File: config.mk
export PLATFORM = ihp-sg13g2
export DESIGN_NAME = mux2_rr_arbiter
export DESIGN_NICKNAME = d
export VERILOG_FILES = /design/src/rtl/mux2_rr_arbiter.sv
export SDC_FILE = /design/constraint.sdc
export NUM_CORES = 1
export LEC_CHECK = 0
export ABC_AREA = 1
export BUFFER_PORTS_ARGS = -buffer_cell sg13g2_buf_1
export CAP_MARGIN = 15
export CORE_AREA = 20 20 83 86
export DETAILED_ROUTE_END_ITERATION = 6
export DIE_AREA = 0 0 103 106
export HOLD_SLACK_MARGIN = 0.06
export PLACE_DENSITY_LB_ADDON = 0.05
export SETUP_SLACK_MARGIN = 0.3
export SYNTH_ARGS = -nofsm -noshare
export SYNTH_HDL_FRONTEND = slang
export SYNTH_SLANG_ARGS = --single-unit
File: constraint.sdc
create_clock -name clk -period 0.8 [get_ports clk]
set_input_delay 0.16 -clock clk [delete_from_list [all_inputs] [get_ports clk]]
set_output_delay 0.16 -clock clk [all_outputs]
set_load 0.005 [all_outputs]
File: src/rtl/mux2_rr_arbiter.sv
// Purpose: two-input valid/ready arbiter feeding a one-deep output register and the downstream 2x1 mux select.
// Latency: 1 cycle from input handshake to out_valid; one word per cycle while out_ready is held high.
// Backpressure: inX_ready is driven only when the output register is empty or being drained this cycle.
// Build option: define MUX2_ARB_RR_EN for round-robin grant; otherwise channel 0 has fixed priority.
module mux2_rr_arbiter #(
  parameter int DW = 8
) (
  input  logic          clk,
  input  logic          rst_n,
  input  logic          in0_valid,
  output logic          in0_ready,
  input  logic [DW-1:0] in0_data,
  input  logic          in1_valid,
  output logic          in1_ready,
  input  logic [DW-1:0] in1_data,
  output logic          out_valid,
  input  logic          out_ready,
  output logic [DW-1:0] out_data,
  output logic          sel
);

  typedef enum logic {
    EMPTY = 1'b0,
    FULL  = 1'b1
  } state_t;

  state_t        state_q, state_d;
  logic [DW-1:0] data_q, data_d;
  logic          sel_q, sel_d;
  logic          load;
  logic          gnt_vld;
  logic          gnt_ch;
  logic          xfer;

`ifdef MUX2_ARB_RR_EN
  // Last-granted channel; resets to 1 so channel 0 wins the first contention.
  logic last_q, last_d;

  // Grant: a lone requester wins; on contention the channel not granted last wins.
  always_comb begin
    gnt_vld = in0_valid | in1_valid;
    gnt_ch  = in1_valid & (~in0_valid | ~last_q);
  end

  // Priority only moves on an actual transfer, so idle cycles leave it alone.
  always_comb begin
    last_d = last_q;
    if (xfer) begin
      last_d = gnt_ch;
    end
  end

  // Priority pointer register.
  always_ff @(posedge clk or negedge rst_n) begin
    if (!rst_n) begin
      last_q <= 1'b1;
    end else begin
      last_q <= last_d;
    end
  end
`else
  // Grant: fixed priority, channel 0 wins whenever it requests.
  always_comb begin
    gnt_vld = in0_valid | in1_valid;
    gnt_ch  = in1_valid & ~in0_valid;
  end
`endif

  // Load when the register is empty or its word leaves this cycle; ready follows the grant.
  always_comb begin
    load      = (state_q == EMPTY) | out_ready;
    xfer      = load & gnt_vld;
    in0_ready = xfer & ~gnt_ch;
    in1_ready = xfer & gnt_ch;
  end

  // Output register next state: load the granted word, or drain to EMPTY keeping data/sel.
  always_comb begin
    state_d = state_q;
    data_d  = data_q;
    sel_d   = sel_q;
    if (load) begin
      if (gnt_vld) begin
        state_d = FULL;
        data_d  = gnt_ch ? in1_data : in0_data;
        sel_d   = gnt_ch;
      end else begin
        state_d = EMPTY;
      end
    end
  end

  // Output register; sel and data share the same edge so the mux select never skews from data.
  always_ff @(posedge clk or negedge rst_n) begin
    if (!rst_n) begin
      state_q <= EMPTY;
      data_q  <= '0;
      sel_q   <= 1'b0;
    end else begin
      state_q <= state_d;
      data_q  <= data_d;
      sel_q   <= sel_d;
    end
  end

  assign out_valid = (state_q == FULL);
  assign out_data  = data_q;
  assign sel       = sel_q;

endmodule

==> metrics.yaml, run 1 <==
outcome:
  outcome: "finished clean"
sta:
  finalSetupViolCount: 0
  slew_headroom: 0.951
  grt_setup_unrepaired: "yes"
  slew_violations: 0
  clock_skew_ps: 5.04
  drv_fanout: 0
  hold_violations: 0
  fmax_mhz: 1320
  fin_crit_ps: 755
  max_slew.worst_pin.slew_ps: 123
  fin_crit_sh: 0.944
global_route:
  grt_max_degree: 9
  grt_first_pass_wirelength_um: 4530
  grtUsageTotal: 0.0397
  overflow: 0
  antenna_found_initial: 0
  grt_pass1_vias: 712
drt:
  avgRoutedWirePerCell_um: 21.1
  vias: 602
  highest_layer: "Metal4"
  firstDrtPassIters: 4
  wl_metal2_um: 1530
  drc: 0
  drt_iter0_markers: 26
  vias_per_cell: 4.56
  wl_metal3_um: 1250
  ant_nets: 0
  finalWirelength_um: 2790
  dr_wl_metal4_um: 6
clock_tree:
  clk_latency_ps: 170
  clock_path_buffers: 2
  hold_buffers: 0
  clk_pin_slew_ps: 60
  cts_root_buf: "buf_2"
  cts_sinks: 10
  cts_made_buffers: 3
  htree_levels: 1
  cts_tree: "built"
die:
  fp.dieH_um: 106
  dieArea_mm2: 0.0109
  nWellTaps: 0
  core_mm2: 0.00377
  ios: 33
  num_rows: 16
  start_util: 0.278
  fp.dieW_um: 103
worst_setup_path:
  path_max_fanout: 3
  r2r-start: "out_valid$_DFFE_PN0P_"
  startpoint: "out_valid$_DFFE_PN0P_"
  worst_setup_path_start_kind: "register"
  cpPeakStageDelay_ps: 210
  r2r_slack_ps: 60
  arrival_ps: 600
  required_ps: 640
  worst-path-buf-inv: 2
  path_delay_family: "flip-flops"
  path_cells: "inv_2 > nor2_2 > nor2_2 > buf_2"
  crit_path_top_delay_cell: "dfrbpq_2"
  crit_type: "register to output pin"
  crit_top_cell: "nor2_2"
  cp-end-kind: "output pin"
finish:
  fin_util: 0.407
  layout-drive-gt1-share: 0.333
  stdcell_count: 132
  antennaDiodeCount: 0
  area_growth_pct: 46.4
  n_fill_cell: 264
  layout.nets: 154
  final_area_mm2: 0.00153
hold_path:
  hp-class: "input pin to asynchronous set/reset pin"
logic_synthesis:
  syn-num-nets: 96
  syn_inst: 75
  synthesis.area_mm2: 0.00105
  syn_avg_cell_area_um2: 14.0
  yosysSeqAreaShare: 0.467
  yosys.cell_types.count: 14
  ys_ff_latch: 10
  yosysWarnings: 1
placement:
  placed_area_mm2: 0.00128
  placed_cells: 112
  post-dp-hpwl_um: 2200
  port_buffers: 32
  gp_congestion: 0.533
power:
  p_leak_nw: 144
  power.density_mw_per_mm2: 833
  vdd_drop_max_mv: 10.4
flow_run:
  max_cap_violations: 0
kinds of logic (layout without fill, tap and decap cells):
family	Yosys count	after routing	synth area share
AOI/OAI and AO/OA	2	2	0.0225
buffers and inverters	7	64	0.100
and+or+nand+nor	56	56	0.410
DFF	10	10	0.467
repair_timing:
item	CTS	global route
setup buffers	15	1
endpoints found under the setup margin	22	22
gates resized for setup	29	1
pin swaps	8	1
stage by stage:
stage	TNS [ps]	setup WS [ps]	hold slack (ps)	power (W)
CTS	0	16.7	226	0.00129
floorplan	0	206	257	0.000894
global placement	0	31.7	280	0.000992
detailed placement	0	21.3	283	0.000992
global route	-120	-32.3	216	0.00136
finish	0	44.6	227	0.00128
registers in the layout (all words and copies together) (netlist names):
register	flops
sel	1
out_data	8
out_valid	1
path summary, 6_finish.rpt:
path,endpoint,depth (start not counted)
max reg2reg,sel$_DFFE_PN0P_,6
max in group asynchronous,sel$_DFFE_PN0P_,2
min,out_data[3]$_DFFE_PN0P_,1
min reg2reg,out_data[3]$_DFFE_PN0P_,2
min in group clk,out_data[5]$_DFFE_PN0P_,5
max,in1_ready,4
layout by cell type, fill, tap and decap left out:
cell type,Yosys,routed
buf_1,0,40
nand2_1,43,27
nand2_2,1,17
buf_2,1,17
nand3_1,8,8
dfrbpq_1,10,8
nor2_2,1,2
inv_1,3,2
dfrbpq_2,0,2
buf_4,0,2
inv_4,1,1
inv_2,0,1
nor2_1,2,1
a21oi_2,1,1
o21ai_1,1,1
nand2b_1,1,1
buf_8,1,1
where the power goes:
part	switching (W)	internal (W)	total, W
sequential	0.0000189	0.000760	0.000779
clock	0.000119	0.0000889	0.000208
combinational	0.000141	0.000150	0.000291
layer usage:
layer   up-vias  GRT usage
Metal1      351          -
Metal2      249      0.104
Metal3        2     0.0612
Metal4        0          0
Metal5        -          0
cells in the mapped netlist, drive strengths merged:
cell	count	area, µm²
a21oi	1	14.5
buf	3	78.0
nand3	8	72.6
o21ai	1	9.07
nor2	3	25.4
nand2b	1	9.07
inv	4	27.2
dfrbpq	10	490
nand2	44	323
worst reg2reg max path, stage by stage (launching register included):
cell      delay (ps)
dfrbpq_2         210
buf_2             80
nand2_2           50
o21ai_1           60
buf_4            160
nand2_2           50
nand2b_1          30
area by class of cell:
cell class              count  area (µm²)  area share
clock buffers               4        34.5      0.0225
inverters                   4        29.0      0.0189
multi-input cells          58         515       0.336
flip-flops and latches     10         494       0.322
repair buffers             56         463       0.301
Note: power is estimated with default switching activity, not from simulation.
==> run 2: changes to the inputs <==
- BUFFER_PORTS_ARGS: -buffer_cell sg13g2_buf_1 -> not set
- DONT_BUFFER_PORTS: not set -> 1
- SETUP_SLACK_MARGIN: 0.3 -> 0.02
==> metrics.yaml, run 2 (synthesis gave the netlist of run 1 again) <==
outcome:
  outcome: "finished clean"
die:
  fp.dieW_um: 103  # unchanged
  nWellTaps: 0  # unchanged
  core_mm2: 0.00377  # unchanged
  num_rows: 16  # unchanged
  ios: 33  # unchanged
  dieArea_mm2: 0.0109  # unchanged
  fp.dieH_um: 106  # unchanged
  start_util: 0.278  # unchanged
worst_setup_path:
  required_ps: 640  # about the same
  path_depth: 4  # unchanged
  worst-path-buf-inv: 2  # unchanged
  cpPeakStageDelay_ps: 210  # about the same
  cp-end-kind: "output pin"
  path_max_fanout: 3  # unchanged
  path_delay_family: "flip-flops"
  worst_setup_path_start_kind: "register"
  path_cells: "inv_2 > nor2_2 > buf_2 > nor2_2"
  crit_top_cell: "nor2_2"
  crit_path_top_delay_cell: "dfrbpq_2"
  crit_type: "register to output pin"
  r2r_cells: 5  # -1
  arrival_ps: 600  # about the same
  r2r_slack_ps: 110  # +50 ps
finish:
  final_common_cell: "nand2_1"
  multi_input_area_um2: 461  # -11%
  ff_latch_area_um2: 492  # -0.37%
  largest_reg_flops: 8  # unchanged
  final_area_mm2: 0.00107  # -30%
  area_growth_pct: 2.25
  stdcell_count: 83  # -37%
  final_cell_mix: "nand2_1 (43), dfrbpq_1 (9), nand3_1 (8)"
  layout-drive-gt1-share: 0.169  # -0.165
  antennaDiodeCount: 0  # unchanged
  layout.nets: 106  # -31%
  n_fill_cell: 267  # +1.1%
clock_tree:
  cts_tree: "built"
  cts_sinks: 10  # unchanged
  cts_root_buf: "buf_2"
  clock_path_buffers: 2  # unchanged
  htree_levels: 1  # unchanged
  clk_pin_slew_ps: 70  # about the same
  clk_latency_ps: 170  # about the same
  cts_made_buffers: 3  # unchanged
placement:
  post-dp-hpwl_um: 2160  # -2.0%
  port_buffers: 0  # -100%
  gp_congestion: 0.531  # -0.39%
  placed_cells: 79  # -29%
  placed_area_mm2: 0.00102  # -20%
global_route:
  grt_first_pass_wirelength_um: 3820  # -16%
  grtUsageTotal: 0.0360  # -0.00366
  grt_pass1_vias: 504  # -29%
  overflow: 0  # unchanged
  grt_max_degree: 12  # +3
  antenna_found_initial: 0  # unchanged
sta:
  clock_skew_ps: 4.54  # -0.494 ps
  fmax_mhz: 1320  # about the same
  slew_violations: 0  # unchanged
  drv_fanout: 0  # unchanged
  hold_violations: 0  # unchanged
  finalSetupViolCount: 0  # unchanged
  max_slew.worst_pin.slew_ps: 203  # +80.3 ps
  fin_crit_sh: 0.945  # about the same
  slew_headroom: 0.919  # -0.0320
  fin_crit_ps: 756  # +0.525 ps
  grt_setup_unrepaired: "yes"
hold_path:
  hp-class: "input pin to asynchronous set/reset pin"
power:
  power.density_mw_per_mm2: 1030  # +24%
  p_leak_nw: 171  # +19%
  vdd_drop_max_mv: 46.0  # +340%
drt:
  vias: 468  # -22%
  firstDrtPassIters: 4  # unchanged
  vias_per_cell: 5.64  # +24%
  finalWirelength_um: 2730  # -2.1%
  avgRoutedWirePerCell_um: 32.8  # +56%
  drt_iter0_markers: 36  # +38%
  drc: 0  # unchanged
  ant_nets: 0  # unchanged
flow_run:
  max_cap_violations: 0  # unchanged
[run 2: power by group]
group / total (W) / switching [W] / internal [W]
clock network: 0.000190 / 0.000115 / 0.0000750
registers: 0.000795 / 0.0000361 / 0.000759
logic: 0.000119 / 0.0000690 / 0.0000504
total: 0.00110 / 0.000220 / 0.000884
[run 2: area by class of cell]
type,instances,share of cell area
Sequential cell,10,0.459
Clock buffer,3,0.0254
Timing Repair Buffer,8,0.0592
Multi-Input combinational cell,58,0.430
Inverter,4,0.0271
[run 2: final timing paths]
kind,startpoint,end
worst max-delay path,out_valid$_DFFE_PN0P_,in1_ready
worst min-delay path,rst_n,out_data[2]$_DFFE_PN0P_
worst max register to register,out_valid$_DFFE_PN0P_,out_data[1]$_DFFE_PN0P_
worst min register to register,out_data[0]$_DFFE_PN0P_,out_data[0]$_DFFE_PN0P_
max in group asynchronous,rst_n,out_data[6]$_DFFE_PN0P_
min in group clk,out_ready,out_valid$_DFFE_PN0P_
[run 2: timing repair]
action                     in CTS  in global routing
gates resized for setup         2                  5
hold buffers                    0                  0
setup buffers                   1                  0
setup endpoints to repair       2                  9
[run 2: routing by layer]
metal / part of all wire / wire (µm) / vias to the layer above / track usage
Metal5: 0 / 0 / - / 0
Metal4: 0.0011 / 3 / 0 / 0
Metal3: 0.50 / 1360 / 2 / 0.0625
Metal2: 0.50 / 1370 / 210 / 0.0846
Metal1: - / - / 256 / -
[run 2: stage by stage]
step | utilization | hold slack, ps | worst slack, ps | total power [W] | setup TNS (ps)
2_1_floorplan | - | 257 | 170 | 0.000890 | 0
3_3_place_gp | 0.271 | 262 | 83.9 | 0.000926 | 0
3_5_place_dp | 0.271 | 264 | 71.5 | 0.000924 | 0
4_1_cts | 0.281 | 85.1 | 21.2 | 0.00111 | 0
5_1_grt | 0.284 | 70.3 | -4.05 | 0.00116 | -4.05
6_report | 0.284 | 82.7 | 44.1 | 0.00110 | 0
==> run 3: changes to the inputs <==
- ABC_AREA: 1 -> not set
==> metrics.yaml, run 3 <==
finish:
  stdcell_count: 41  # -51%
  largest_reg_flops: 8  # unchanged
  area_growth_pct: 5.31
  layout-drive-gt1-share: 0.195  # +0.0264
  final_common_cell: "mux2_1"
  final_cell_mix: "mux2_1 (16), dfrbpq_1 (9), buf_2 (3), buf_1 (3)"
  layout.nets: 64  # -40%
  antennaDiodeCount: 0  # unchanged
logic_synthesis:
  synth_top_cell_area_share: 0.551  # +0.0839
  ys_ff_latch: 10  # unchanged
  yosysSeqAreaShare: 0.551  # +0.0839
  yosysWarnings: 1  # unchanged
  yosysMostFrequentCell: "mux2_1"
  synthesis.area_um2: 889  # -15%
  syn_avg_cell_area_um2: 24.7  # +77%
  synth_top_area_cell: "dfrbpq_1"
  synthTopCellsByArea: "dfrbpq_1 (55%), mux2_1 (33%), buf_8 (2.7%), and2_1 (2.0%), nand2b_2 (1.6%)"
  yosys.cell_types.count: 11  # -3
  synthFlopType: "dfrbpq_1"
  syn-num-nets: 57  # -41%
  syn_inst: 36  # -52%
  ys_top_cells_by_count: "mux2_1 (16), dfrbpq_1 (10), and2_1 (2)"
clock_tree:
  cts_tree: "built"
  clk_latency_ps: 160  # about the same
  htree_levels: 1  # unchanged
  clock_path_buffers: 2  # unchanged
  clk_pin_slew_ps: 60  # about the same
  hold_buffers: 0  # unchanged
  cts_sinks: 10  # unchanged
  cts_made_buffers: 3  # unchanged
  cts_root_buf: "buf_2"
die:
  num_rows: 16  # unchanged
  nWellTaps: 0  # unchanged
  ios: 33  # unchanged
  start_util: 0.236  # -0.0423
  dieArea_mm2: 0.0109  # unchanged
  core_mm2: 0.00377  # unchanged
  fp.dieH_um: 106  # unchanged
  fp.dieW_um: 103  # unchanged
drt:
  wl_metal3_um: 988  # -27%
  drt_iter0_markers: 6  # -83%
  drc: 0  # unchanged
  vias_per_cell: 6.41  # +14%
  dr_wl_metal4_um: 0  # -100%
  wl_metal2_um: 1020  # -25%
  vias: 263  # -44%
  firstDrtPassIters: 2  # -2
  avgRoutedWirePerCell_um: 49.0  # +49%
  ant_nets: 0  # unchanged
  finalWirelength_um: 2010  # -26%
global_route:
  grt_pass1_vias: 311  # -38%
  antenna_found_initial: 0  # unchanged
  overflow: 0  # unchanged
  grt_max_degree: 12  # unchanged
  grt_first_pass_wirelength_um: 2780  # -27%
  grtUsageTotal: 0.0267  # -0.00934
worst_setup_path:
  r2r_slack_ps: 20  # -90 ps
  worst_setup_path_start_kind: "register"
  r2r_cells: 5  # unchanged
  required_ps: 850  # +210 ps
  path_cells: "nand2b_2 > buf_1 > o21ai_1 > buf_8 > mux2_1"
  cpPeakStageDelay_ps: 200  # about the same
  startpoint: "out_valid$_DFFE_PN0P_"
  path_max_fanout: 8  # +5
  cp-end-kind: "register"
  crit_type: "register to register"
  crit_path_top_delay_cell: "dfrbpq_2"
  r2r-start: "out_valid$_DFFE_PN0P_"
  arrival_ps: 820  # +220 ps
  rr_endpoint: "out_data[0]$_DFFE_PN0P_"
sta:
  fin_crit_sh: 0.969  # +0.0244
  hold_violations: 0  # unchanged
  clock_skew_ps: 1.94  # -2.61 ps
  finalSetupViolCount: 0  # unchanged
  fin_crit_ps: 775  # +19.6 ps
  drv_fanout: 0  # unchanged
  slew_headroom: 0.949  # +0.0299
  max_slew.worst_pin.slew_ps: 128  # -75.0 ps
  fin_hold_ws_ps: 89.6  # +6.86 ps
  slew_violations: 0  # unchanged
  grt_setup_unrepaired: "yes"
  fmax_mhz: 1290  # -2.5%
placement:
  gp_congestion: 0.545  # +2.5%
  port_buffers: 0  # unchanged
  placed_cells: 37  # -53%
hold_path:
  hp-class: "input pin to asynchronous set/reset pin"
power:
  p_leak_nw: 181  # +5.7%
  finalPower_w: 0.00107  # -3.4%
  power.density_mw_per_mm2: 1140  # +11%
  vdd_drop_max_mv: 3.95  # -91%
flow_run:
  max_cap_violations: 0  # unchanged
outcome:
  outcome: "finished clean"
## run 3: cell count changes in the layout (fill, tap and decap cells not counted), sizes merged, moves of 2 or more
cell / delta
nand3: -8
nand2: -44
mux2: +16
and2: +2
nor2: -2
buf: -4
inv: -4
## run 3: layer usage
| layer | share of wire | GRT usage | up-vias |
|---|---|---|---|
| Metal4 | 0 | 0 | 0 |
| Metal1 | - | - | 146 |
| Metal5 | 0 | 0 | - |
| Metal2 | 0.51 | 0.0644 | 117 |
| Metal3 | 0.49 | 0.0451 | 0 |
## run 3: where the power goes
| group | internal (W) | total, W | switching, W |
|---|---|---|---|
| registers | 0.000750 | 0.000786 | 0.0000361 |
| clock network | 0.0000746 | 0.000176 | 0.000101 |
| logic | 0.0000773 | 0.000105 | 0.0000281 |
## run 3: per-stage QoR
| stage | area, µm² | TNS, ps | setup WS (ps) | util |
|---|---|---|---|---|
| floorplan | 889 | 0 | 90.1 | - |
| global placement | 894 | 0 | 85.1 | 0.237 |
| detailed placement | 894 | 0 | 66.7 | 0.237 |
| CTS | 927 | 0 | 11.2 | 0.246 |
| global route | 936 | -76.1 | -24.0 | 0.248 |
| finish | 936 | 0 | 24.6 | 0.248 |
## run 3: logic make-up (layout without fill, tap and decap cells)
kind of cell,Yosys count,count (layout),share of synthesized area
AND/OR/NAND/NOR,6,6,0.0653
multiplexers,16,16,0.327
AO/OA/AOI/OAI,2,2,0.0204
buffers and inverters,2,7,0.0367
flip-flops,10,10,0.551
## run 3: worst max-delay path: cells and delay by family, from the launching register on
kind | cells | cell delay (ps)
multiplexers | 1 | 160
AND/OR/NAND/NOR | 1 | 50
buffers and inverters | 2 | 200
AO/OA/AOI/OAI | 1 | 60
flip-flops | 1 | 200
## run 3: how the worst max path moves through the flow
| stage | endpoint | slack, ps | cells after the start |
|---|---|---|---|
| 2_1_floorplan | out_data[0]$_DFFE_PN0P_ | 90 | 4 |
| 3_3_place_gp | out_data[4]$_DFFE_PN0P_ | 90 | 4 |
| 3_5_place_dp | in1_ready | 70 | 4 |
| 4_1_cts | in1_ready | 10 | 3 |
| 5_1_grt | in1_ready | -20 | 3 |
| 6_report | out_data[0]$_DFFE_PN0P_ | 20 | 5 |
## run 3: area by class of cell
cell class / count / area [µm²]
clock buffers: 3 / 27.2
flip-flops and latches: 10 / 492
fillers: 258 / 2840
multi-input cells: 24 / 372
repair buffers: 4 / 45.4
## run 3: repair_timing
action	CTS	global route
setup endpoints to repair	2	2
pin swaps	1	1
resized for setup	2	1
cloned	0	0
setup buffers	1	1
